The PDK used here is ASAP7 with modified .lib files: the timing, capacitance and power values were changed, while the .lef, .gds and wire RC files are unchanged. All results below are for the modified .lib, and differ from what the original PDK gives.

===== src/rtl/l2_arbiter.sv =====
// l2_arbiter: grants the shared L2 port to the I-cache or D-cache miss path.
// D-cache wins by default; a saturating streak counter hands the port to a
// waiting I-cache after D_STREAK_MAX consecutive D grants.
//
// state  | meaning
// IDLE   | no L2 transaction; arbitrate pending requests
// BUSY_I | L2 transaction issued on behalf of the I-cache
// BUSY_D | L2 transaction issued on behalf of the D-cache
module l2_arbiter #(
  parameter int ADDR_WIDTH   = 16,
  parameter int LINE_WIDTH   = 128,
  parameter int D_STREAK_MAX = 4
) (
  input  logic                  clk,
  input  logic                  rst_n,
  input  logic                  i_mem_read,
  input  logic [ADDR_WIDTH-1:0] i_mem_address,
  output logic                  i_mem_resp,
  output logic [LINE_WIDTH-1:0] i_mem_rdata,
  input  logic                  d_mem_read,
  input  logic                  d_mem_write,
  input  logic [ADDR_WIDTH-1:0] d_mem_address,
  input  logic [LINE_WIDTH-1:0] d_mem_wdata,
  output logic                  d_mem_resp,
  output logic [LINE_WIDTH-1:0] d_mem_rdata,
  output logic                  l2_mem_read,
  output logic                  l2_mem_write,
  output logic [ADDR_WIDTH-1:0] l2_mem_address,
  output logic [LINE_WIDTH-1:0] l2_mem_wdata,
  input  logic [LINE_WIDTH-1:0] l2_mem_rdata,
  input  logic                  l2_mem_resp
);

  localparam int SW = $clog2(D_STREAK_MAX + 1) + 1;
  localparam logic [SW-1:0] STREAK_MAX = SW'(D_STREAK_MAX);

  typedef enum logic [1:0] {IDLE, BUSY_I, BUSY_D} state_e;

  state_e                state_q;
  logic                  rd_q, wr_q;
  logic [ADDR_WIDTH-1:0] addr_q;
  logic [LINE_WIDTH-1:0] wdata_q;
  logic [SW-1:0]         streak_q, streak_d;
  logic                  i_pend, d_pend, d_win, i_win;

  // Arbitration decision and next starvation count, evaluated every cycle
  // but only consumed while IDLE.
  always_comb begin
    i_pend   = i_mem_read;
    d_pend   = d_mem_read | d_mem_write;
    d_win    = d_pend & (~i_pend | (streak_q < STREAK_MAX));
    i_win    = i_pend & ~d_win;
    streak_d = streak_q;
    if (d_win) begin
      if (i_pend) begin
        if (streak_q < STREAK_MAX) streak_d = streak_q + SW'(1);
      end else begin
        streak_d = '0;
      end
    end else if (i_win) begin
      streak_d = '0;
    end
  end

  // Grant FSM: capture the winner in IDLE, hold the L2 request until resp.
  // The L2 side cannot be aborted, so a client dropping its request only
  // suppresses its resp; the registered command stays up until l2_mem_resp.
  always_ff @(posedge clk or negedge rst_n) begin
    if (!rst_n) begin
      state_q  <= IDLE;
      rd_q     <= 1'b0;
      wr_q     <= 1'b0;
      addr_q   <= '0;
      wdata_q  <= '0;
      streak_q <= '0;
    end else begin
      case (state_q)
        IDLE: begin
          streak_q <= streak_d;
          if (d_win) begin
            state_q <= BUSY_D;
            rd_q    <= d_mem_read;
            wr_q    <= d_mem_write;
            addr_q  <= d_mem_address;
            if (d_mem_write) wdata_q <= d_mem_wdata;
          end else if (i_win) begin
            state_q <= BUSY_I;
            rd_q    <= 1'b1;
            wr_q    <= 1'b0;
            addr_q  <= i_mem_address;
          end
        end
        BUSY_I, BUSY_D: begin
          if (l2_mem_resp) begin
            state_q <= IDLE;
            rd_q    <= 1'b0;
            wr_q    <= 1'b0;
          end
        end
        default: begin
          state_q <= IDLE;
          rd_q    <= 1'b0;
          wr_q    <= 1'b0;
        end
      endcase
    end
  end

  // Zero-latency response routing back to the granted, still-requesting client.
  always_comb begin
    i_mem_resp     = (state_q == BUSY_I) & l2_mem_resp & i_mem_read;
    d_mem_resp     = (state_q == BUSY_D) & l2_mem_resp & (d_mem_read | d_mem_write);
    i_mem_rdata    = l2_mem_rdata;
    d_mem_rdata    = l2_mem_rdata;
    l2_mem_read    = rd_q;
    l2_mem_write   = wr_q;
    l2_mem_address = addr_q;
    l2_mem_wdata   = wdata_q;
  end

endmodule

===== config.mk =====
export PLATFORM = asap7
export DESIGN_NAME = l2_arbiter
export DESIGN_NICKNAME = d
export VERILOG_FILES = /design/src/rtl/l2_arbiter.sv
export SDC_FILE = /design/constraint.sdc
export NUM_CORES = 1
export LEC_CHECK = 0
export ABC_AREA = 1
export BUFFER_PORTS_ARGS = -buffer_cell BUFx3_ASAP7_75t_R
export CORE_AREA = 2 2 22 22.2
export CORNER = WC
export CTS_BUF_LIST = BUFx2_ASAP7_75t_R
export DETAILED_ROUTE_END_ITERATION = 12
export DIE_AREA = 0 0 24 24.2
export GPL_TIMING_DRIVEN = 0
export PLACE_DENSITY = 0.67
export SETUP_SLACK_MARGIN = 15.0
export SKIP_CTS_REPAIR_TIMING = 1
export SYNTH_ARGS = -nofsm -noshare
export SYNTH_HDL_FRONTEND = slang
export SYNTH_SLANG_ARGS = --single-unit
export WC_NLDM_LIB_FILES = /design/modified/asap7sc7p5t_AO_RVT_SS_nldm_211120.lib /design/modified/asap7sc7p5t_INVBUF_RVT_SS_nldm_220122.lib /design/modified/asap7sc7p5t_OA_RVT_SS_nldm_211120.lib /design/modified/asap7sc7p5t_SIMPLE_RVT_SS_nldm_211120.lib /design/modified/asap7sc7p5t_SEQ_RVT_SS_nldm_220123.lib

===== constraint.sdc =====
# times in ps, capacitances in fF
create_clock -name clk -period 500 [get_ports clk]
set_input_delay 100 -clock clk [delete_from_list [all_inputs] [get_ports clk]]
set_output_delay 100 -clock clk [all_outputs]
set_load 2 [all_outputs]

===== asap7_excerpts/config.mk =====
# Some lines of asap7/config.mk
# The design's config.mk overrides what is set with ?=.
export DONT_USE_CELLS          = *x1p*_ASAP7* *xp*_ASAP7*
export DONT_USE_CELLS          += SDF* ICG*
export IO_PLACER_H             ?= M4
export IO_PLACER_V             ?= M5
export PLACE_DENSITY ?= 0.60
export MIN_ROUTING_LAYER       ?= M2
export MIN_CLK_ROUTING_LAYER   ?= M4
export MAX_ROUTING_LAYER       ?= M7

===== asap7_excerpts/tech.lef =====
# Some lines of asap7/lef/asap7_tech_1x_201209.lef
LAYER M2
  TYPE ROUTING ;
  DIRECTION HORIZONTAL ;
  WIDTH 0.018 ;
  PITCH 0.045 0.036 ;
END M2
LAYER M3
  TYPE ROUTING ;
  DIRECTION VERTICAL ;
  PITCH 0.036 ;
  WIDTH 0.018 ;
END M3
LAYER M4
  TYPE ROUTING ;
  DIRECTION HORIZONTAL ;
  PITCH 0.048 ;
  WIDTH 0.024 ;
END M4
LAYER M5
  TYPE ROUTING ;
  DIRECTION VERTICAL ;
  PITCH 0.048 ;
  WIDTH 0.024 ;
END M5
LAYER M6
  TYPE ROUTING ;
  DIRECTION HORIZONTAL ;
  PITCH 0.064 ;
  WIDTH 0.032 ;
END M6
LAYER M7
  TYPE ROUTING ;
  DIRECTION VERTICAL ;
  PITCH 0.064 ;
  WIDTH 0.032 ;
  TYPE ROUTING ;
  DIRECTION VERTICAL ;
END M7
# Some lines of asap7/lef/asap7sc7p5t_28_R_1x_220121a.lef
SITE asap7sc7p5t
  CLASS CORE ;
  SIZE 0.054 BY 0.270 ;
END asap7sc7p5t

===== asap7_excerpts/setRC.tcl =====
# Some lines of asap7/setRC.tcl
# Resistance in kohm and capacitance in fF, per um of wire. Final timing uses extracted values instead.
set_layer_rc -layer M2 -resistance 4.62311E-02 -capacitance 1.84542E-01
set_layer_rc -layer M3 -resistance 3.63251E-02 -capacitance 1.53955E-01
set_layer_rc -layer M4 -resistance 2.03083E-02 -capacitance 1.89434E-01
set_layer_rc -layer M5 -resistance 1.93005E-02 -capacitance 1.71593E-01
set_layer_rc -layer M6 -resistance 1.18619E-02 -capacitance 1.76146E-01
set_layer_rc -layer M7 -resistance 1.25311E-02 -capacitance 1.47030E-01
set_wire_rc -signal -resistance 3.23151E-02 -capacitance 1.73323E-01
set_wire_rc -clock -resistance 5.13971E-02 -capacitance 1.44549E-01

===== asap7_excerpts/modified/cells.lib =====
/* modified .lib (not the original values) */
/* An excerpt, not the whole library; the values are the modified ones that the flow read. Cells:
   for some kinds of gate, the type with the most instances after synthesis (run 1). Some cells of
   the worst setup path after layout (run 1) are included. Some of that path's arcs have their delay
   table, with only the index points near the path's slews and loads. Further tables are examples,
   with their first few index points only. All files have the units and conditions of the first.
   Other cells, attributes and tables are omitted. */
/* /design/modified/asap7sc7p5t_AO_RVT_SS_nldm_211120.lib (modified) */
library (asap7sc7p5t_AO_RVT_SS_nldm_211120) {
  delay_model : table_lookup;
  capacitive_load_unit (1,ff);
  leakage_power_unit : "1pW";
  time_unit : "1ps";
  voltage_unit : "1V";
  input_threshold_pct_fall : 50;
  input_threshold_pct_rise : 50;
  nom_voltage : 0.63;
  output_threshold_pct_fall : 50;
  output_threshold_pct_rise : 50;
  slew_lower_threshold_pct_fall : 10;
  slew_lower_threshold_pct_rise : 10;
  slew_upper_threshold_pct_fall : 90;
  slew_upper_threshold_pct_rise : 90;
  lu_table_template (delay_template_7x7_x1) {
    variable_1 : input_net_transition;
    variable_2 : total_output_net_capacitance;
  }
  power_lut_template (power_template_7x7_x1) {
    variable_1 : input_transition_time;
    variable_2 : total_output_net_capacitance;
  }
  cell (AOI21x1_ASAP7_75t_R) {
    area : 0.11664;
    leakage_power () {
      value : 2405.66;
    }
    pin (Y) {
      direction : output;
      function : "(!A1 * !B) + (!A2 * !B)";
      max_capacitance : 23.04;
      timing () {
        related_pin : "A1";
        timing_sense : negative_unate;
        timing_type : combinational;
        cell_rise (delay_template_7x7_x1) {
          index_1 ("5, 10, 20");
          index_2 ("0.36, 0.72");
          values ( \
            "10.84, 13.0524", \
            "11.9101, 14.1386", \
            "13.9351, 16.2724" \
          );
        }
      }
      internal_power () {
        related_pin : "B";
        when : "(!A1 * !A2)";
        rise_power (power_template_7x7_x1) {
          index_1 ("5, 10, 20");
          index_2 ("0.36, 0.72, 1.44");
          values ( \
            "0.206672, 0.209202, 0.211664", \
            "0.20311, 0.204452, 0.207935", \
            "0.198999, 0.200321, 0.201859" \
          );
        }
      }
    }
    pin (A1) {
      direction : input;
      capacitance : 1.00886;
    }
    pin (A2) {
      direction : input;
      capacitance : 0.867645;
    }
    pin (B) {
      direction : input;
      capacitance : 1.04502;
    }
  }
}
/* /design/modified/asap7sc7p5t_INVBUF_RVT_SS_nldm_220122.lib (modified) */
library (asap7sc7p5t_INVBUF_RVT_SS_nldm_211120) {
  lu_table_template (delay_template_7x7_x1) {
    variable_1 : input_net_transition;
    variable_2 : total_output_net_capacitance;
  }
  power_lut_template (power_template_7x7_x1) {
    variable_1 : input_transition_time;
    variable_2 : total_output_net_capacitance;
  }
  cell (BUFx2_ASAP7_75t_R) {
    area : 0.0729;
    leakage_power () {
      value : 2866.57;
    }
    pin (Y) {
      direction : output;
      function : "A";
      max_capacitance : 92.16;
      internal_power () {
        related_pin : "A";
        rise_power (power_template_7x7_x1) {
          index_1 ("5, 10, 20");
          index_2 ("1.44, 2.88");
          values ( \
            "0.169798, 0.177532", \
            "0.167451, 0.174926", \
            "0.162286, 0.16862" \
          );
        }
      }
    }
    pin (A) {
      direction : input;
      capacitance : 0.460915;
    }
  }
  cell (BUFx6f_ASAP7_75t_R) {
    area : 0.1458;
    pin (Y) {
      direction : output;
      function : "A";
      max_capacitance : 184.32;
      timing () {
        related_pin : "A";
        timing_sense : positive_unate;
        timing_type : combinational;
        cell_rise (delay_template_7x7_x1) {
          index_1 ("10, 20");
          index_2 ("2.88, 5.76");
          values ( \
            "19.2944, 22.6074", \
            "22.4377, 25.668" \
          );
        }
      }
    }
    pin (A) {
      direction : input;
      capacitance : 1.01851;
    }
  }
  cell (INVx1_ASAP7_75t_R) {
    area : 0.04374;
    leakage_power () {
      value : 1315.31;
    }
    pin (Y) {
      direction : output;
      function : "!A";
      max_capacitance : 46.08;
      timing () {
        related_pin : "A";
        timing_sense : negative_unate;
        timing_type : combinational;
        cell_rise (delay_template_7x7_x1) {
          index_1 ("40, 80");
          index_2 ("0.72, 1.44, 2.88");
          values ( \
            "24.6046, 32.728, 45.0251", \
            "32.6105, 43.9218, 60.9073" \
          );
        }
      }
    }
    pin (A) {
      direction : input;
      capacitance : 0.381986;
    }
  }
}
/* /design/modified/asap7sc7p5t_OA_RVT_SS_nldm_211120.lib (modified) */
library (asap7sc7p5t_OA_RVT_SS_nldm_211120) {
  lu_table_template (delay_template_7x7_x1) {
    variable_1 : input_net_transition;
    variable_2 : total_output_net_capacitance;
  }
  cell (OAI21x1_ASAP7_75t_R) {
    area : 0.11664;
    leakage_power () {
      value : 3360.21;
    }
    pin (Y) {
      direction : output;
      function : "(!A1 * !A2) + (!B)";
      max_capacitance : 46.08;
      timing () {
        related_pin : "A1";
        timing_sense : negative_unate;
        timing_type : combinational;
        cell_rise (delay_template_7x7_x1) {
          index_1 ("5, 10, 20");
          index_2 ("0.72, 1.44");
          values ( \
            "18.4368, 24.1417", \
            "20.1579, 25.8358", \
            "23.849, 29.5412" \
          );
        }
      }
    }
    pin (A1) {
      direction : input;
      capacitance : 0.98711;
    }
    pin (A2) {
      direction : input;
      capacitance : 0.839392;
    }
    pin (B) {
      direction : input;
      capacitance : 1.12086;
    }
  }
}
/* /design/modified/asap7sc7p5t_SIMPLE_RVT_SS_nldm_211120.lib (modified) */
library (asap7sc7p5t_SIMPLE_RVT_SS_nldm_211120) {
  lu_table_template (delay_template_7x7_x1) {
    variable_1 : input_net_transition;
    variable_2 : total_output_net_capacitance;
  }
  cell (AND4x1_ASAP7_75t_R) {
    area : 0.10206;
    leakage_power () {
      value : 1203.56;
    }
    pin (Y) {
      direction : output;
      function : "(A * B * C * D)";
      max_capacitance : 46.08;
      timing () {
        related_pin : "B";
        timing_sense : positive_unate;
        timing_type : combinational;
        cell_rise (delay_template_7x7_x1) {
          index_1 ("40, 80");
          index_2 ("0.72, 1.44, 2.88");
          values ( \
            "71.5637, 80.9054, 96.7875", \
            "83.4691, 93.1686, 109.45" \
          );
        }
      }
    }
    pin (A) {
      direction : input;
      capacitance : 0.35949;
    }
    pin (B) {
      direction : input;
      capacitance : 0.332112;
    }
    pin (C) {
      direction : input;
      capacitance : 0.329751;
    }
    pin (D) {
      direction : input;
      capacitance : 0.342213;
    }
  }
  cell (NAND2x1_ASAP7_75t_R) {
    area : 0.08748;
    leakage_power () {
      value : 1091.29;
    }
    pin (Y) {
      direction : output;
      function : "(!A) + (!B)";
      max_capacitance : 46.08;
      timing () {
        related_pin : "A";
        timing_sense : negative_unate;
        timing_type : combinational;
        cell_rise (delay_template_7x7_x1) {
          index_1 ("5, 10, 20");
          index_2 ("0.72, 1.44, 2.88");
          values ( \
            "23.701, 31.2163, 45.9302", \
            "26.3044, 33.8842, 48.6592", \
            "31.9059, 39.4397, 54.2151" \
          );
        }
      }
    }
    pin (A) {
      direction : input;
      capacitance : 0.675176;
    }
    pin (B) {
      direction : input;
      capacitance : 0.674844;
    }
  }
  cell (NOR2x2_ASAP7_75t_R) {
    area : 0.1458;
    leakage_power () {
      value : 4598.6;
    }
    pin (Y) {
      direction : output;
      function : "(!A * !B)";
      max_capacitance : 92.16;
      timing () {
        related_pin : "A";
        timing_sense : negative_unate;
        timing_type : combinational;
        cell_rise (delay_template_7x7_x1) {
          index_1 ("5, 10");
          index_2 ("1.44, 2.88, 5.76");
          values ( \
            "20.4425, 27.3584, 41.0135", \
            "22.8189, 29.7829, 43.4891" \
          );
        }
      }
    }
    pin (A) {
      direction : input;
      capacitance : 1.46621;
    }
    pin (B) {
      direction : input;
      capacitance : 1.56105;
    }
  }
  cell (OR3x1_ASAP7_75t_R) {
    area : 0.08748;
    leakage_power () {
      value : 1478.14;
    }
    pin (Y) {
      direction : output;
      function : "(A) + (B) + (C)";
      max_capacitance : 46.08;
      timing () {
        related_pin : "A";
        timing_sense : positive_unate;
        timing_type : combinational;
        cell_rise (delay_template_7x7_x1) {
          index_1 ("5, 10, 20");
          index_2 ("0.72, 1.44");
          values ( \
            "24.0635, 30.1596", \
            "26.245, 32.3711", \
            "30.5955, 36.6891" \
          );
        }
      }
    }
    pin (A) {
      direction : input;
      capacitance : 0.532704;
    }
    pin (B) {
      direction : input;
      capacitance : 0.495576;
    }
    pin (C) {
      direction : input;
      capacitance : 0.496081;
    }
  }
  cell (TIEHIx1_ASAP7_75t_R) {
    area : 0.04374;
    leakage_power () {
      value : 2.08776;
    }
    pin (H) {
      direction : output;
      function : "1";
    }
  }
}
/* /design/modified/asap7sc7p5t_SEQ_RVT_SS_nldm_220123.lib (modified) */
library (asap7sc7p5t_SEQ_RVT_SS_nldm_220123) {
  lu_table_template (delay_template_7x7) {
    variable_1 : input_net_transition;
    variable_2 : total_output_net_capacitance;
  }
  power_lut_template (passive_power_template_7x1) {
    variable_1 : input_transition_time;
  }
  cell (DFFASRHQNx1_ASAP7_75t_R) {
    area : 0.37908;
    leakage_power () {
      value : 3764.13;
    }
    pin (QN) {
      direction : output;
      function : "IQN";
      max_capacitance : 46.08;
      timing () {
        related_pin : "CLK";
        timing_sense : non_unate;
        timing_type : rising_edge;
        cell_fall (delay_template_7x7) {
          index_1 ("40, 80");
          index_2 ("1.44, 2.88");
          values ( \
            "128.689, 146.597", \
            "142.614, 160.524" \
          );
        }
      }
    }
    pin (CLK) {
      direction : input;
      capacitance : 0.355865;
      internal_power () {
        when : "(!D * !RESETN * !SETN * !QN)";
        rise_power (passive_power_template_7x1) {
          index_1 ("5, 10, 20");
          values ( \
            "0.29293, 0.29076, 0.287324" \
          );
        }
      }
    }
    pin (D) {
      direction : input;
      capacitance : 0.432805;
    }
    pin (RESETN) {
      direction : input;
      capacitance : 0.5773;
    }
    pin (SETN) {
      direction : input;
      capacitance : 0.841656;
    }
    ff (IQN,IQNN) {
      clear : "!SETN";
      clocked_on : "CLK";
      next_state : "!D";
      preset : "!RESETN";
    }
  }
}

Results with the modified .lib:
==> Use of the excerpt's cells after synthesis (run 1) <==
{ "synth_cell_usage": {"columns": ["lib_cell", "n", "total_area_um2"], "rows": [
  ["INVx1", 281, 12.291],
  ["BUFx2", 260, 18.954],
  ["AOI21x1", 168, 19.596],
  ["DFFASRHQNx1", 151, 57.241],
  ["NOR2x2", 103, 15.017],
  ["NAND2x1", 20, 1.750],
  ["OAI21x1", 5, 0.583],
  ["BUFx6f", 2, 0.292],
  ["AND4x1", 1, 0.102],
  ["OR3x1", 1, 0.087],
  ["TIEHIx1", 1, 0.044],
  ["types not in the excerpt (12)", 84, 9.433],
  ["total", 1077, 135.390]
]} }

==> Worst setup path after layout (run 1), arc by arc <==
Loads are pin plus wire capacitance. Wire resistance can move a delay away from a plain table lookup.
{ "layout_launch": {"kind": "reg-to-output", "launch_clk_at_ps": 108.6} }
{ "layout_arcs": {"columns": ["lib_cell", "pins", "edges", "input_wire_delay_ps", "input_transition_ps", "output_load_fF", "cell_delay_ps"], "rows": [
  ["DFFASRHQNx1", "CLK->QN", "rise->fall", 0.0, 52.3, 2.35, 144.1],
  ["INVx1", "A->Y", "fall->rise", 0.3, 69.6, 0.98, 34.3],
  ["AND4x1", "B->Y", "rise->rise", 0.0, 40.6, 0.72, 71.7],
  ["BUFx3", "A->Y", "rise->rise", 0.1, 32.8, 1.16, 26.4],
  ["BUFx6f", "A->Y", "rise->rise", 0.1, 11.0, 2.55, 19.1]
]} }
{ "layout_capture": {"arrival_ps": 405.1, "t_required_ps": 400.0, "path_slack_ps": -5.1} }

Results with the modified .lib:
==> results of run 1 <==
==> cell families (layout without fill, tap and decap cells) <==
| logic type | Yosys count | after routing |
|---|---|---|
| buffers and inverters | 575 | 1368 |
| and+or+nand+nor | 173 | 173 |
| DFF | 151 | 151 |
| other | 1 | 151 |
| AOI/OAI and AO/OA | 177 | 177 |
==> routing by layer <==
metal,global-route usage [%],up-vias,part of all wire [%]
M6,0,0,0
M3,15.66,1071,41
M7,0,-,0
M5,6.607,4,11
M1,-,4558,-
M2,16.65,5923,29
M4,9.623,444,19
==> worst min-delay path, cell delays in order <==
cell and delay [ps]:
BUFx3 18, NAND2x1 27, AOI21x1 17
==> flip-flops by register name (all words and copies together), names as in the netlist <==
signal          count
state_q             2
l2_mem_write        1
streak_q            3
l2_mem_wdata      128
l2_mem_address     16
l2_mem_read         1
==> metrics by stage <==
stage,util [%],setup slack [ps],power [mW],std cells,hold WS [ps]
global route,53.61,-40.96,2.133,2168,-0.08270
floorplan,-,69.60,1.482,1227,64.41
CTS,50.10,-44.24,2.033,1978,-29.97
finish,53.61,-5.089,2.047,2168,15.20
detailed placement,49.47,22.54,1.895,1946,102.1
global placement,49.24,27.41,1.883,1944,103.3
==> cell usage after synthesis, types with 2 or more instances <==
library cell | instances | area (um2)
INVx2 | 2 | 0.1166
INVx1 | 281 | 12.29
DFFASRHQNx1 | 151 | 57.24
NAND2x1 | 20 | 1.750
BUFx3 | 17 | 1.487
AO21x1 | 2 | 0.1750
BUFx2 | 260 | 18.95
OAI21x1 | 5 | 0.5832
BUFx12f | 11 | 2.887
NOR2x1 | 45 | 3.937
AOI21x1 | 168 | 19.60
NOR2x2 | 103 | 15.02
BUFx6f | 2 | 0.2916
==> power groups by stage <==
stage	clock [mW]	sequential, mW	combinational (mW)
4_1_cts	0.150	0.727	1.16
3_3_place_gp	0	0.741	1.14
5_1_grt	0.159	0.732	1.24
3_5_place_dp	0	0.741	1.15
2_1_floorplan	0	0.736	0.746
6_report	0.145	0.726	1.18
==> area by class of cell <==
cell class | instances | area share [%]
sequential | 151 | 26.82
tap | 148 | 2.022
clock inverter | 15 | 0.5943
tie | 151 | 3.095
clock buffer | 17 | 0.5807
inverter | 285 | 5.889
multi-input combinational | 350 | 19.64
buffer | 290 | 11.07
timing repair buffer | 761 | 30.28
==> path summary, 6_finish.rpt <==
kind / startpoint / end / slack (ps) / cells after the start
hold reg to reg: l2_mem_read$_DFFE_PN0P_ / l2_mem_read$_DFFE_PN0P_ / 102 / 1
min in group asynchronous: rst_n / state_q[1]$_DFFE_PN0P_ / 31 / 4
setup reg to reg: state_q[0]$_DFFE_PN0P_ / l2_mem_address[7]$_DFFE_PN0P_ / 43 / 7
setup / recovery: state_q[0]$_DFFE_PN0P_ / i_mem_resp / -5 / 4
max in group asynchronous: rst_n / l2_mem_wdata[37]$_DFFE_PN0P_ / 352 / 4
hold / removal: d_mem_address[6] / l2_mem_address[6]$_DFFE_PN0P_ / 15 / 3
==> results.json, run 1 <==
{
  "seqPwrFrac_pct": 35.4,
  "wl_m4_um": 922,
  "drv_slew": 0,
  "p_leak_nw": 3353,
  "io_buffers": 569,
  "crit_path_top_delay_cell": "DFFASRHQNx1",
  "post-route-period-util_pct": 101.0,
  "hold_path_class": "input pin to flip-flop",
  "core_area_um2": 398.1,
  "seq_area_frac_synth_pct": 42.28,
  "hold_viol_final": 0,
  "switching_share_pct": 34.23,
  "intPower_mw": 1.343,
  "fillers": 2006,
  "ant_nets": 0,
  "dieWidth_um": 24,
  "synth-simple-area-share_pct": 15.72,
  "firstDrtPassIters": 4,
  "area_growth_pct": 57.63,
  "fin_skew_ps": 12.46,
  "root_buffer": "BUFx2",
  "route.detailed.drc": 0,
  "path_delay_family": "flip-flops",
  "status": "finished with violations",
  "path_buf_inv": 3,
  "die_area_um2": 580.8,
  "synth-main-ff-cell": "DFFASRHQNx1",
  "cap_viol_max_count": 0,
  "wl_m3_um": 2030,
  "setup_slack_ps": -5.089,
  "detail_route.wirelength.m2_um": 1442,
  "final_common_cell": "BUFx3",
  "grt_setup_unrepaired": "true",
  "synth_comb_area_leader": "buffers and inverters",
  "max_freq_mhz": 1980,
  "power.density_mw_per_mm2": 9592,
  "cts_sinks": 151,
  "final_area_um2": 213.4,
  "dp_hpwl_um": 4192,
  "netlist_area_um2": 135.4,
  "cts_made_buffers": 17,
  "max_stage_delay_ps": 144,
  "grt_pass1_vias": 10820,
  "register_area_um2": 57.24,
  "violations": "negative setup slack",
  "wl_um": 4921,
  "async_reset_ff_share_pct": 100.0,
  "critPathLaunchType": "flip-flop",
  "synth_cell_types": 23,
  "cp_max_fo": 4,
  "setup_viol": 1,
  "path_class": "flip-flop to output pin",
  "placed_area_um2": 196.9,
  "io_pins": 698,
  "overflow": 0,
  "yosys_warnings": 1,
  "finalCriticalPeriod_ps": 505.1,
  "clock_latency_ps": 109,
  "fin_nets": 2301,
  "vias": 12000,
  "synth_xor_area_share_pct": 0,
  "antenna_cells": 0,
  "routedWlPerCell_um": 2.270,
  "tritoncts": "done",
  "synthAdderAreaFrac_pct": 0,
  "cts_buffer_depth": 2,
  "drt_iter0_markers": 180,
  "start_util_pct": 34.01,
  "crit_path_end_kind": "output pin",
  "comb_power_share_pct": 57.5,
  "crit_chain": "INVx1 -> AND4x1 -> BUFx3 -> BUFx6f",
  "gp_congestion": 0.5694,
  "setup_tns_ps": -5.089,
  "p_clk_share_pct": 7.1,
  "switching_power_mw": 0.7007,
  "multiInputGateArea_um2": 41.92,
  "cp.arrival_ps": 405,
  "clk_pin_slew_worst_paths_ps": 52,
  "htreeDepth": 4,
  "routed_via_density": 5.535,
  "grt_max_degree": 56,
  "track_usage_pct": 9.611,
  "syn_inst": 1077,
  "grt_pass1_wl_um": 6887,
  "final_cell_mix": "BUFx3 (588), BUFx2 (463), INVx1 (281)",
  "worst_slew_pin_slew_ps": 218.4,
  "vdd_drop_max_v": 0.003246,
  "syn_avg_cell_area_um2": 0.1257,
  "critPathRequiredTime_ps": 400,
  "maxSlewHeadroom_pct": 31.75,
  "synth-compound-area-share_pct": 15.24,
  "rows": 74,
  "drive_gt1_share_pct": 59.01,
  "die_h_um": 24.20,
  "synth-seq-cells": 151
}
Power figures use the tool's default switching activity.
==> run 2: changes to the inputs <==
--- a/config.mk
+++ b/config.mk
@@ -7,13 +7,15 @@
 export LEC_CHECK = 0
 export ABC_AREA = 1
 export BUFFER_PORTS_ARGS = -buffer_cell BUFx3_ASAP7_75t_R
-export CORE_AREA = 2 2 22 22.2
+export CELL_PAD_IN_SITES_DETAIL_PLACEMENT = 1
+export CELL_PAD_IN_SITES_GLOBAL_PLACEMENT = 1
+export CORE_AREA = 2 2 30.8 16.7
 export CORNER = WC
 export CTS_BUF_LIST = BUFx2_ASAP7_75t_R
 export DETAILED_ROUTE_END_ITERATION = 12
-export DIE_AREA = 0 0 24 24.2
+export DIE_AREA = 0 0 32.8 18.7
 export GPL_TIMING_DRIVEN = 0
-export PLACE_DENSITY = 0.67
+export PLACE_DENSITY = 0.85
 export SETUP_SLACK_MARGIN = 15.0
 export SKIP_CTS_REPAIR_TIMING = 1
 export SYNTH_ARGS = -nofsm -noshare
Results with the modified .lib:
==> run 2 against run 1 <==
Effect of this change: the run still ends with negative setup slack unresolved; die area increased by 5.6%; sequential share of layout area increased by 0.057 points; global-route usage increased by 0.29 points; routed wire length increased by 19%; sequential power increased by 0.6%; setup slack got worse by 4.7 ps; via count increased by 3.8%; critical path type unchanged; largest cell class unchanged; largest power group unchanged.
==> results.json, run 2 (synthesis results as in run 1) <==
{
  "area_growth_pct": 57.30,
  "root_buffer": "BUFx2",
  "cts_made_buffers": 17,
  "holdPathStages": 3,
  "post-route-period-util_pct": 102.0,
  "drv_slew": 0,
  "grt_setup_unrepaired": "true",
  "gp_congestion": 0.5716,
  "hold_viol_final": 0,
  "path_class": "flip-flop to output pin",
  "hold_ws_ps": 15.61,
  "status": "finished with violations",
  "final_util_pct": 51.81,
  "htreeDepth": 4,
  "ant_nets": 0,
  "dp_hpwl_um": 4671,
  "clock_latency_ps": 106,
  "max_freq_mhz": 1961,
  "critPathRequiredTime_ps": 400,
  "drt_iter0_markers": 147,
  "drive_gt1_share_pct": 58.86,
  "cts_buffer_depth": 2,
  "cp.arrival_ps": 410,
  "wl_m3_um": 2955,
  "grt_max_degree": 61,
  "antenna_cells": 0,
  "wl_m4_um": 474,
  "p_leak_nw": 3355,
  "hold_path_class": "input pin to flip-flop",
  "io_pins": 698,
  "cts_sinks": 151,
  "setup_viol": 2,
  "finalCriticalPeriod_ps": 509.8,
  "overflow": 0,
  "clk_pin_slew_worst_paths_ps": 50,
  "tritoncts": "done",
  "worst_slew_pin_slew_ps": 175.0,
  "power.density_mw_per_mm2": 9761,
  "largest_register_ffs": 128,
  "core_area_um2": 411.1,
  "rows": 53,
  "grt_pass1_vias": 11350,
  "final_common_cell": "BUFx3",
  "wl_um": 5849,
  "die_area_um2": 613.4,
  "io_buffers": 569,
  "reg2reg_slack_ps": 44,
  "violations": "negative setup slack",
  "setup_slack_ps": -9.838,
  "switching_power_mw": 0.7323,
  "route.detailed.drc": 0,
  "crit_path_end_kind": "output pin",
  "grt_pass1_wl_um": 7216,
  "seqPwrFrac_pct": 35.1,
  "track_usage_pct": 9.903,
  "ff2ff_path_depth": 6,
  "vias": 12460,
  "routed_via_density": 5.800,
  "comb_power_share_pct": 57.8,
  "final_cell_mix": "BUFx3 (591), BUFx2 (455), INVx1 (282)",
  "fin_skew_ps": 8.515,
  "vdd_drop_max_v": 0.003123,
  "start_util_pct": 32.93,
  "switching_share_pct": 35.23,
  "fin_nets": 2297,
  "firstDrtPassIters": 4,
  "dieWidth_um": 32.80,
  "cp_max_fo": 4,
  "detail_route.wirelength.m2_um": 1332,
  "die_h_um": 18.70,
  "maxSlewHeadroom_pct": 45.32,
  "routedWlPerCell_um": 2.723,
  "p_clk_share_pct": 7.0,
  "critPathLaunchType": "flip-flop",
  "cap_viol_max_count": 0,
  "intPower_mw": 1.343
}
-- run 2: cell types whose count changed in the layout (fill, tap and decap cells not counted) --
cell / before / now
BUFx3: 588 / 591
INVx2: 5 / 3
INVx5: 3 / 4
INVx3: 5 / 4
INVx6: 2 / 1
BUFx6f: 3 / 4
INVx1: 281 / 282
CKINVDCx5p33: 0 / 1
BUFx2: 463 / 455
-- run 2: worst paths after layout --
path | start | to
worst max-delay path | state_q[1]$_DFFE_PN0P_ | d_mem_resp
worst min-delay path | d_mem_address[3] | l2_mem_address[3]$_DFFE_PN0P_
worst max register to register | state_q[1]$_DFFE_PN0P_ | l2_mem_wdata[117]$_DFFE_PN0P_
worst min register to register | l2_mem_read$_DFFE_PN0P_ | l2_mem_read$_DFFE_PN0P_
max in group asynchronous | rst_n | l2_mem_wdata[108]$_DFFE_PN0P_
min in group asynchronous | rst_n | l2_mem_wdata[28]$_DFFE_PN0P_
-- run 2: layout make-up --
type,count,area [um2]
repair buffers,757,64.46
inverters,285,12.57
well taps,133,3.878
clock buffers,17,1.239
fillers,3129,198.1
flip-flops and latches,151,57.24
tie cells,151,6.605
clock inverters,14,1.429
multi-input cells,350,41.92
plain buffers,290,23.63
-- run 2: stage by stage --
stage	setup TNS, ps	std cells	power [mW]	setup slack (ps)	area, um2
after CTS	-71.80	1962	2.045	-38.57	199.2
after global routing	-77.46	2148	2.160	-41.75	213.0
after global placement	0	1929	1.893	30.52	195.6
after floorplan	0	1227	1.482	69.60	142.0
final	-12.14	2148	2.079	-9.838	213.0
after detailed placement	0	1931	1.908	29.81	196.5
-- run 2: worst max-delay path, stage by stage (launching register included) --
cell	delay (ps)
DFFASRHQNx1	142
INVx1	36
AND3x1	59
OA21x2	44
BUFx6f	22
-- run 2: power groups by stage --
stage	Clock, mW	Combinational, mW	Sequential, mW
final	0.146	1.20	0.730
after global routing	0.160	1.26	0.736
after CTS	0.149	1.17	0.727
after detailed placement	0	1.17	0.742
after global placement	0	1.15	0.740
after floorplan	0	0.746	0.736
-- run 2: metal layers --
layer  vias to the layer above  global-route usage (%)  part of all wire (%)
M1                        4549                       -                     -
M2                        6241                   13.20                    23
M3                         970                   19.07                    51
M4                         699                   4.830                   8.1
M5                           0                   12.81                    19
M6                           0                       0                     0
M7                           -                       0                     0
